--- config.mk ---
export PLATFORM = asap7
export DESIGN_NAME = divider
export DESIGN_NICKNAME = d
export VERILOG_FILES = /design/src/rtl/alu_pkg.sv /design/src/rtl/div_step.sv /design/src/rtl/divider.sv
export SDC_FILE = /design/constraint.sdc
export NUM_CORES = 1
export LEC_CHECK = 0
export BUFFER_PORTS_ARGS = -buffer_cell BUFx4_ASAP7_75t_R
export CAP_MARGIN = 20
export CORE_ASPECT_RATIO = 1.2
export CORE_UTILIZATION = 55
export CORNER = BC
export CTS_BUF_LIST = BUFx4_ASAP7_75t_R BUFx8_ASAP7_75t_R
export DETAILED_ROUTE_END_ITERATION = 10
export PLACE_DENSITY = 0.8
export SLEW_MARGIN = 20
export SYNTH_ARGS = -nofsm -noshare
export SYNTH_HDL_FRONTEND = slang
export SYNTH_SLANG_ARGS = --single-unit
--- constraint.sdc ---
# times in ps, capacitances in fF
create_clock -name clk -period 235 [get_ports clk]
set_input_delay 58.75 -clock clk [delete_from_list [all_inputs] [get_ports clk]]
set_output_delay 58.75 -clock clk [all_outputs]
set_load 5 [all_outputs]
--- src/rtl/alu_pkg.sv ---
// Shared arithmetic-unit definitions.
// Divider width, FSM states and helpers.
package alu_pkg;

  localparam int WIDTH = 8;
  localparam int CNT_W = $clog2(WIDTH + 1);

  typedef enum logic [1:0] {
    IDLE = 2'd0,
    RUN  = 2'd1,
    FIX  = 2'd2,
    DONE = 2'd3
  } div_state_t;

  // Magnitude; the most negative value maps to its unsigned image.
  function automatic logic [WIDTH-1:0] mag(
    input logic [WIDTH-1:0] v,
    input logic             s
  );
    return (s & v[WIDTH-1]) ? -v : v;
  endfunction

endpackage

--- src/rtl/div_step.sv ---
// One restoring-division iteration.
// Shifts {P,Q}, trial-subtracts D, restores on borrow.
module div_step
  import alu_pkg::*;
#(
  parameter int W = WIDTH
) (
  input  logic [W-1:0] p,
  input  logic [W-1:0] q,
  input  logic [W-1:0] d,
  output logic [W-1:0] p_nxt,
  output logic [W-1:0] q_nxt
);

  logic [W:0]   sh;
  logic [W+1:0] t;
  logic         ok;
  logic         unused_t;

  assign sh       = {p, q[W-1]};
  assign t        = {1'b0, sh} - {2'b00, d};
  assign ok       = ~t[W+1];
  assign unused_t = t[W];

  // P < D before the step, so either result fits W bits.
  assign p_nxt = ok ? t[W-1:0] : sh[W-1:0];
  assign q_nxt = {q[W-2:0], ok};

endmodule

--- src/rtl/divider.sv ---
// Sequential restoring divider, signed or unsigned.
// One quotient bit per cycle, then a sign fix-up cycle.
module divider
  import alu_pkg::*;
(
  input  logic             clk,
  input  logic             rst,
  input  logic             start,
  input  logic             is_signed,
  input  logic [WIDTH-1:0] dividend,
  input  logic [WIDTH-1:0] divisor,
  output logic [WIDTH-1:0] quotient,
  output logic [WIDTH-1:0] remainder,
  output logic             busy,
  output logic             done,
  output logic             div_by_zero,
  output logic             overflow
);

  div_state_t       state;
  logic [CNT_W-1:0] cnt;
  logic [WIDTH-1:0] p;
  logic [WIDTH-1:0] q;
  logic [WIDTH-1:0] d;
  logic             dvd_neg;
  logic             dvs_neg;
  logic             ovf_pend;
  logic [WIDTH-1:0] p_nxt;
  logic [WIDTH-1:0] q_nxt;
  logic             accept;

  localparam logic [WIDTH-1:0] MIN_NEG = {1'b1, {(WIDTH-1){1'b0}}};

  assign accept = start & ((state == IDLE) | (state == DONE));

  div_step #(.W(WIDTH)) u_step (
    .p     (p),
    .q     (q),
    .d     (d),
    .p_nxt (p_nxt),
    .q_nxt (q_nxt)
  );

  always_ff @(posedge clk or posedge rst) begin
    if (rst) begin
      state       <= IDLE;
      cnt         <= '0;
      p           <= '0;
      q           <= '0;
      d           <= '0;
      dvd_neg     <= 1'b0;
      dvs_neg     <= 1'b0;
      ovf_pend    <= 1'b0;
      quotient    <= '0;
      remainder   <= '0;
      busy        <= 1'b0;
      done        <= 1'b0;
      div_by_zero <= 1'b0;
      overflow    <= 1'b0;
    end else begin
      unique case (state)
        IDLE, DONE: begin
          if (accept) begin
            dvd_neg  <= is_signed & dividend[WIDTH-1];
            dvs_neg  <= is_signed & divisor[WIDTH-1];
            ovf_pend <= is_signed & (dividend == MIN_NEG)
                        & (divisor == '1);
            overflow <= 1'b0;
            if (divisor == '0) begin
              quotient    <= '1;
              remainder   <= dividend;
              div_by_zero <= 1'b1;
              done        <= 1'b1;
              state       <= DONE;
            end else begin
              div_by_zero <= 1'b0;
              done        <= 1'b0;
              busy        <= 1'b1;
              cnt         <= '0;
              p           <= '0;
              q           <= mag(dividend, is_signed);
              d           <= mag(divisor, is_signed);
              state       <= RUN;
            end
          end
        end
        RUN: begin
          p   <= p_nxt;
          q   <= q_nxt;
          cnt <= cnt + 1'b1;
          if (cnt == CNT_W'(WIDTH - 1)) state <= FIX;
        end
        FIX: begin
          quotient  <= (dvd_neg ^ dvs_neg) ? -q : q;
          remainder <= dvd_neg ? -p : p;
          overflow  <= ovf_pend;
          busy      <= 1'b0;
          done      <= 1'b1;
          state     <= DONE;
        end
        default: state <= IDLE;
      endcase
    end
  end

endmodule

==> impl_metrics.tcl, run 1 <==
set metrics [dict create \
    wirelength_um 1042 \
    fin_util_pct 69.12 \
    yosys_warnings 1 \
    viasPerCell 6.841 \
    clk_pin_slew_ps 25 \
    outcome "finished, violations left" \
    worstPathArrival_ps 279 \
    detail_route.iter0.violations 72 \
    dr_total_vias 3954 \
    n_fill_cell 522 \
    setup_viol 1 \
    drc 0 \
    fin_area_um2 65.25 \
    drv_slew 0 \
    dieWidth_um 11.02 \
    postCtsHoldBufs 0 \
    power_density_nw_per_um2 40580 \
    io_pins 40 \
    max_freq_ghz 4.238 \
    start_util_pct 56.87 \
    wl_per_cell_um 1.803 \
    ys_ff_latch 53 \
    clock_skew_ps 3.728 \
    end_kind "flip-flop" \
    ys_types 44 \
    die_area_um2 141.3 \
    core.rowCount 39 \
    synthToLayoutAreaGrowth_pct 21.54 \
    period_minus_slack_ps 236.0 \
    syn_area_um2 53.68 \
    place_area_um2 63.93 \
    async_flop_share_pct 100.0 \
    grt_overflow_total 0 \
    syn_area_per_cell_um2 0.1405 \
    numCtsBuffers 5 \
    dp_slack_ps -4.305 \
    hold_viol 0 \
    fin_crit_sh_pct 100.4 \
    grt_pass1_wl_um 1720 \
    cp_max_fo 2 \
    antenna_cells 0 \
    ir_drop_v 0.01320 \
    dp_hpwl_um 830 \
    ant_nets 0 \
    violations "negative setup slack" \
    hp-class "in2reg" \
    cts_root_buf "BUFx4" \
    die_height_um 12.82 \
    gp_routability_congestion 0.5558 \
    nNetsFinal 520 \
    multi_input_area_um2 29.23 \
    first_global_vias 3648 \
    syn_inst 382 \
    coreArea_um2 94.39 \
    clock_path_buffers 2 \
    rsz0062_at_grt "true" \
    final-seq-area_um2 20.09 \
    hold_ws_ps 34.05 \
    path_class "reg2reg" \
    ys.flop_type "DFFASRHQNx1" \
    drive_above_1_share_pct 39.60 \
    detail_route.first_pass.iterations 4 \
    setup_slack_ps -0.9666 \
    seq_area_frac_synth_pct 37.43 \
    total_power_mw 2.647 \
    cts_tree "done" \
    tightest_slew_ps 138.8 \
    clkSinkCount 53 \
    crit_required_ps 278 \
    grt_start_max_net_pins 54 \
    clk_latency_ps 46 \
    io_buffers 39 \
    htreeDepth 2 \
    cap_violations 0 \
    cp-start-kind "flip-flop" \
    slew-limit-headroom_pct 56.63 \
    layout_common_cells "DFFASRHQNx1, TIEHIx1, INVx1" \
    p_leak_nw 37.37 \
    grt_usage_pct 9.351 \
]
==> flip-flops by register name, indices dropped and copies added, names as in the netlist, 2 cells and up <==
register   flops
remainder      8
d              8
quotient       8
p              8
cnt            4
state          2
q              8
==> cell usage after synthesis, types with 2 or more instances <==
master,number,area share [%]
DFFASRHQNx1,53,37
BUFx6f,2,0.54
OR2x2,3,0.49
AND2x2,8,1.3
NOR2x1,8,1.3
XNOR2x2,25,7.5
BUFx3,3,0.49
AOI22x1,7,1.9
MAJx2,5,1.2
AO31x2,7,3.0
NAND2x1,15,2.4
OR3x1,16,2.6
INVx1,53,4.3
AND5x1,3,0.65
OA21x2,22,4.2
OAI21x1,10,2.2
OAI22x1,2,0.54
AO21x2,2,0.38
OR4x1,8,1.5
BUFx2,17,2.3
XOR2x2,7,2.1
AO222x2,6,2.0
AOI21x1,10,2.2
AND4x1,5,0.95
AO32x1,7,1.5
AO21x1,29,4.7
AND3x1,20,3.3
OA211x2,13,2.8
==> power breakdown <==
group | leakage, nW | internal, mW | switching [mW]
combinational | 30.4 | 0.943 | 0.804
clock | 0.627 | 0.0632 | 0.124
sequential | 6.30 | 0.557 | 0.156
total | 37.4 | 1.56 | 1.08
==> metal layers <==
| metal | up-vias | routed length, um | track usage [%] |
|---|---|---|---|
| M1 | 1518 | - | - |
| M6 | 0 | 0 | 0 |
| M4 | 24 | 90 | 1.790 |
| M7 | - | 0 | 0 |
| M5 | 0 | 19 | 2.339 |
| M3 | 214 | 583 | 21.26 |
| M2 | 2198 | 349 | 19.80 |
==> worst max-delay path, cell delays in order, from the launching register on <==
cell and delay, ps:
DFFASRHQNx1 49, INVx2 8, NAND2x1 13, FAx1 20, MAJx2 27, OA221x2 24, AOI211x1 16, XNOR2x2 27
OR4x1 25, AO32x1 22
==> stage by stage <==
step           setup TNS [ps]  cells
3_3_place_gp           -18.32    567
5_1_grt                -5.406    578
2_1_floorplan          -1.379    434
6_report              -0.9666    578
4_1_cts                -1.009    577
3_5_place_dp           -42.80    567
==> timing repair <==
| item | CTS | global route |
|---|---|---|
| setup buffers | 2 | 1 |
| resized for setup | 0 | 1 |
| pin swaps | 2 | 3 |
| gates cloned | 0 | 0 |
| setup endpoints to repair | 1 | 7 |
==> final timing paths <==
check / slack (ps) / cells past startpoint / endpoint / startpoint
worst max-delay path: -1 / 9 / p[6] / d[0]
worst min-delay path: 34 / 3 / d[7] / divisor[7]
worst max register to register: -1 / 9 / p[6] / d[0]
worst min register to register: 39 / 1 / quotient[2] / quotient[2]
max in group asynchronous: 150 / 3 / busy / rst
min in group asynchronous: 49 / 3 / remainder[4] / rst
==> logic make-up (layout without fill, tap and decap cells) <==
kind of cell,after synthesis,count (layout),share of synthesized area (%)
AND/OR/NAND/NOR,91,91,15.81
XOR/XNOR,32,32,9.560
other,1,53,0.08148
buffers and inverters,78,144,8.066
adder cells (fa/ha/maj),6,6,1.602
flip-flops,53,53,37.43
AO/OA/AOI/OAI,121,121,27.46
==> final cells by class <==
type / instances / share of cell area (%)
Inverter: 56 / 3.911
Sequential cell: 53 / 30.79
Timing Repair Buffer: 80 / 11.87
Tap cell: 78 / 3.486
Tie cell: 53 / 3.553
Clock inverter: 3 / 0.8045
Multi-Input combinational cell: 250 / 44.80
Clock buffer: 5 / 0.7821
No activity file was read; power rests on OpenSTA's default activity.
==> run 2: changes to the inputs <==
Settings changed: CORE_MARGIN from default to 0.75, PLACE_DENSITY 0.8 to 0.77.
==> run 2 against run 1 <==
Against the previous run: the flow still finishes with violations (negative setup slack); first-iteration DRC count up 40%; final cell count up 1.0%; non-clock buffer count up 6; largest power group unchanged; highest routed layer unchanged.
==> impl_metrics.tcl, run 2 (synthesized netlist as in run 1, its figures left out) <==
set metrics [dict create \
    outcome "finished, violations left" \
    violations "negative setup slack" \
    grt_overflow_total 0 \
    cap_violations 0 \
    wirelength_um 1020 \
    dr_total_vias 3949 \
    clkSinkCount 53 \
    layout_common_cells "DFFASRHQNx1, TIEHIx1, INVx1" \
    hp-class "in2reg" \
    hold_ws_ps 35.58 \
    path_class "reg2reg" \
    worstPathArrival_ps 268 \
    drc 0 \
    die_area_um2 129.6 \
    dp_hpwl_um 807.7 \
    io_buffers 39 \
    core.rowCount 39 \
    grt_usage_pct 10.01 \
    antenna_cells 0 \
    viasPerCell 6.762 \
    fin_util_pct 69.60 \
    io_pins 40 \
    cts_tree "done" \
    synthToLayoutAreaGrowth_pct 22.38 \
    numCtsBuffers 5 \
    cts_root_buf "BUFx4" \
    combPwrFrac_pct 66.4 \
    max_freq_ghz 4.204 \
    p_seq_share_pct 26.8 \
    postCtsHoldBufs 0 \
    cp_max_fo 8 \
    clock_skew_ps 3.382 \
    power.internal_mw 1.602 \
    slew-limit-headroom_pct 61.14 \
    cp-start-kind "flip-flop" \
    p_switching_mw 1.075 \
    drv_slew 0 \
    grt_pass1_wl_um 1686 \
    die_height_um 12.32 \
    first_global_vias 3672 \
    ir_drop_v 0.01221 \
    coreArea_um2 94.39 \
    clk_latency_ps 44 \
    crit_required_ps 265 \
    htreeDepth 2 \
    fin_crit_sh_pct 101.2 \
    n_fill_cell 530 \
    grt_start_max_net_pins 54 \
    clk_pin_slew_ps 23 \
    detail_route.first_pass.iterations 4 \
    clock_path_buffers 2 \
    setup_viol 4 \
    start_util_pct 56.87 \
    hold_viol 0 \
    detail_route.iter0.violations 101 \
    wl_per_cell_um 1.747 \
    nNetsFinal 526 \
    dieWidth_um 10.52 \
    pwr-share-clk_pct 6.8 \
    switching_share_pct 40.15 \
    tightest_slew_ps 124.3 \
    end_kind "flip-flop" \
    power_density_nw_per_um2 40740 \
    gp_routability_congestion 0.5887 \
    setup_slack_ps -2.870 \
    p_leak_nw 38.05 \
    total_power_mw 2.677 \
    drive_above_1_share_pct 40.32 \
    period_minus_slack_ps 237.9 \
    ant_nets 0 \
    rsz0062_at_grt "true" \
]
[run 2: changes by cell type in the layout (fill, tap and decap cells not counted)]
| cell | delta |
|---|---|
| AND3x1 | +1 |
| BUFx6f | +2 |
| BUFx3 | +4 |
| AND3x2 | -1 |
| NAND2x2 | +1 |
| BUFx4 | +2 |
| INVx3 | -1 |
| INVx5 | -1 |
| CKINVDCx6p67 | -1 |
| INVx4 | +1 |
| NAND2x1 | -1 |
[run 2: metal layers]
metal	track usage [%]	up-vias	wire, um
M1	-	1530	-
M7	0	-	0
M4	1.811	16	85
M5	2.345	0	19
M6	0	0	0
M2	20.86	2193	348
M3	23.26	210	567
[run 2: worst max-delay path, cell delays in order (launching register included)]
cell and delay [ps]:
DFFASRHQNx1 57, BUFx3 21, AO22x2 21, AO221x2 27, AND4x2 16, OAI21x1 25
BUFx3 22, AO31x2 16, AO32x1 18
[run 2: power groups by stage]
stage | sequential (mW) | clock, mW | combinational [mW]
global route | 0.729 | 0.192 | 1.84
finish | 0.718 | 0.182 | 1.78
floorplan | 0.700 | 0 | 1.44
detailed placement | 0.728 | 0 | 1.72
global placement | 0.725 | 0 | 1.71
CTS | 0.716 | 0.184 | 1.74
[run 2: through the flow]
| stage | setup slack (ps) | setup TNS [ps] | area, um^2 | std cells |
|---|---|---|---|---|
| after floorplan | -1.379 | -1.379 | 55.97 | 434 |
| after global placement | -5.143 | -38.42 | 64.31 | 570 |
| after detailed placement | -5.564 | -58.61 | 64.31 | 570 |
| after CTS | -1.633 | -1.633 | 65.29 | 580 |
| after global routing | -6.950 | -26.30 | 65.70 | 584 |
| final | -2.870 | -3.682 | 65.70 | 584 |
[run 2: repair_timing]
| item | in CTS | in global routing |
|---|---|---|
| pin swaps | 2 | 4 |
| cloned | 0 | 0 |
| gates resized for setup | 0 | 1 |
| endpoints found under the setup margin | 1 | 4 |
| setup buffers | 2 | 4 |
[run 2: cell type report]
class | instances | area, um^2 | share of cell area, %
tie cells | 53 | 2.318 | 3.529
clock buffers | 7 | 0.7144 | 1.087
repair buffers | 86 | 8.384 | 12.76
flip-flops and latches | 53 | 20.09 | 30.58
inverters | 56 | 2.552 | 3.884
multi-input cells | 250 | 29.28 | 44.56
clock inverters | 1 | 0.08748 | 0.1332
well taps | 78 | 2.274 | 3.462
[run 2: worst paths after layout]
| path | from | to | slack, ps | cells after the start |
|---|---|---|---|---|
| max | p[0] | p[2] | -3 | 8 |
| min | divisor[7] | d[7] | 36 | 3 |
| max reg2reg | p[0] | p[2] | -3 | 8 |
| min reg2reg | quotient[2] | quotient[2] | 39 | 1 |
| max in group asynchronous | rst | cnt[2] | 154 | 3 |
| min in group asynchronous | rst | remainder[2] | 53 | 3 |
==> run 3: changes to the inputs <==
Settings changed: CORE_ASPECT_RATIO 1.2 to default, GPL_ROUTABILITY_DRIVEN from default to 0.
==> run 3 against run 2 <==
Against the previous run: the flow still finishes with violations (negative setup slack); clock skew up 1.4 ps; fmax rose by 0.31%; routed wire length increased by 4.1%; first-iteration DRC count shrank 8.9%; utilization is 1.2 points lower.
==> impl_metrics.tcl, run 3 (synthesized netlist as in run 1, its figures left out) <==
set metrics [dict create \
    postCtsResizedCells 0 \
    core.rowCount 36 \
    max_stage_delay_ps 57 \
    total_power_mw 2.677 \
    coreArea_um2 95.53 \
    final-seq-area_um2 20.09 \
    p_switching_mw 1.094 \
    nNetsFinal 527 \
    fin_area_um2 65.32 \
    violations "negative setup slack" \
    numCtsBuffers 5 \
    drv_slew 0 \
    detail_route.iter0.violations 92 \
    end_kind "flip-flop" \
    layout_common_cells "DFFASRHQNx1, TIEHIx1, INVx1" \
    ant_nets 0 \
    cts_tree "done" \
    drive_above_1_share_pct 40.12 \
    detail_route.first_pass.iterations 6 \
    viasPerCell 7.000 \
    dr_total_vias 4046 \
    ir_drop_v 0.01140 \
    fin_crit_sh_pct 100.9 \
    multi_input_area_um2 29.22 \
    max_freq_ghz 4.217 \
    hp-class "in2reg" \
    dp_hpwl_um 826.7 \
    path_class "reg2reg" \
    clock_path_buffers 2 \
    fin_util_pct 68.38 \
    combPwrFrac_pct 66.9 \
    period_minus_slack_ps 237.1 \
    clk_pin_slew_ps 25 \
    clkSinkCount 53 \
    hold_viol 0 \
    slew-limit-headroom_pct 55.58 \
    grt_start_max_net_pins 54 \
    p_seq_share_pct 26.8 \
    start_util_pct 56.20 \
    first_global_vias 3715 \
    outcome "finished, violations left" \
    clk_latency_ps 45 \
    dp_slack_ps -10.14 \
    setup_slack_ps -2.136 \
    crit_required_ps 276 \
    power_density_nw_per_um2 40980 \
    p_leak_nw 37.76 \
    antenna_cells 0 \
    cp_max_fo 3 \
    worst_path_max_delay_cell "DFFASRHQNx1" \
    drc 0 \
    io_pins 40 \
    die_area_um2 129.5 \
    io_buffers 39 \
    dieWidth_um 11.38 \
    power.internal_mw 1.582 \
    grt_usage_pct 10.66 \
    place_area_um2 64.11 \
    switching_share_pct 40.87 \
    clock_skew_ps 4.817 \
    wl_per_cell_um 1.837 \
    cp_cell_sequence "INVx4, FAx1, MAJx2, OA221x2, AOI211x1, XNOR2x2, OR4x1, AO32x1" \
    setup_viol 1 \
    rsz0062_at_grt "true" \
    cap_violations 0 \
    tightest_slew_ps 142.2 \
    cp-start-kind "flip-flop" \
    die_height_um 11.38 \
    grt_overflow_total 0 \
    grt_pass1_wl_um 1741 \
    worstPathArrival_ps 278 \
    postCtsHoldBufs 0 \
    n_fill_cell 534 \
    pwr-share-clk_pct 6.3 \
    wirelength_um 1062 \
    synthToLayoutAreaGrowth_pct 21.67 \
    htreeDepth 2 \
    cts_root_buf "BUFx4" \
]
run 3: metal layers:
| metal | vias to the layer above | track usage [%] | routed length [um] |
|---|---|---|---|
| M3 | 270 | 23.98 | 565 |
| M6 | 0 | 0 | 0 |
| M1 | 1531 | - | - |
| M7 | - | 0 | 0 |
| M2 | 2220 | 23.26 | 352 |
| M4 | 25 | 1.981 | 122 |
| M5 | 0 | 2.188 | 20 |
run 3: area by class of cell:
class	instances	share of cell area (%)
Timing Repair Buffer	87	12.79
Clock buffer	5	0.7813
Tap cell	72	3.214
Clock inverter	2	0.2679
Multi-Input combinational cell	250	44.73
Sequential cell	53	30.76
Inverter	56	3.906
Tie cell	53	3.549
run 3: metrics by stage:
stage | hold slack, ps | setup TNS, ps | cells
floorplan | 37.21 | -1.379 | 434
global placement | 38.21 | -166.7 | 565
detailed placement | 38.46 | -245.1 | 565
CTS | 36.01 | -1.250 | 574
global route | 35.50 | -6.276 | 578
finish | 34.93 | -2.136 | 578
run 3: worst paths after layout:
kind	depth (start not counted)	slack [ps]	end	start
min in group asynchronous	3	45	p[2]	rst
setup reg to reg	8	-2	p[6]	p[0]
hold reg to reg	1	38	quotient[2]	quotient[2]
hold / removal	3	35	d[7]	divisor[7]
max in group asynchronous	3	147	d[4]	rst
setup / recovery	8	-2	p[6]	p[0]
run 3: power groups by stage:
stage	Clock, mW	Sequential (mW)	Combinational, mW
after floorplan	0	0.700	1.44
after global placement	0	0.731	1.72
after detailed placement	0	0.735	1.74
after CTS	0.169	0.722	1.76
after global routing	0.178	0.731	1.85
final	0.169	0.719	1.79
run 3: what timing repair did:
action | CTS | global route
setup endpoints to repair | 1 | 4
setup buffers | 2 | 4
pin swaps | 3 | 6
run 3: critical path, delay by kind of cell, from the launching register on:
| family | cells | cell delay (ps) |
|---|---|---|
| compound gates | 3 | 62 |
| xor+xnor | 1 | 28 |
| fa+ha+maj | 2 | 48 |
| buf+inv | 1 | 12 |
| flops | 1 | 57 |
| simple gates | 1 | 26 |
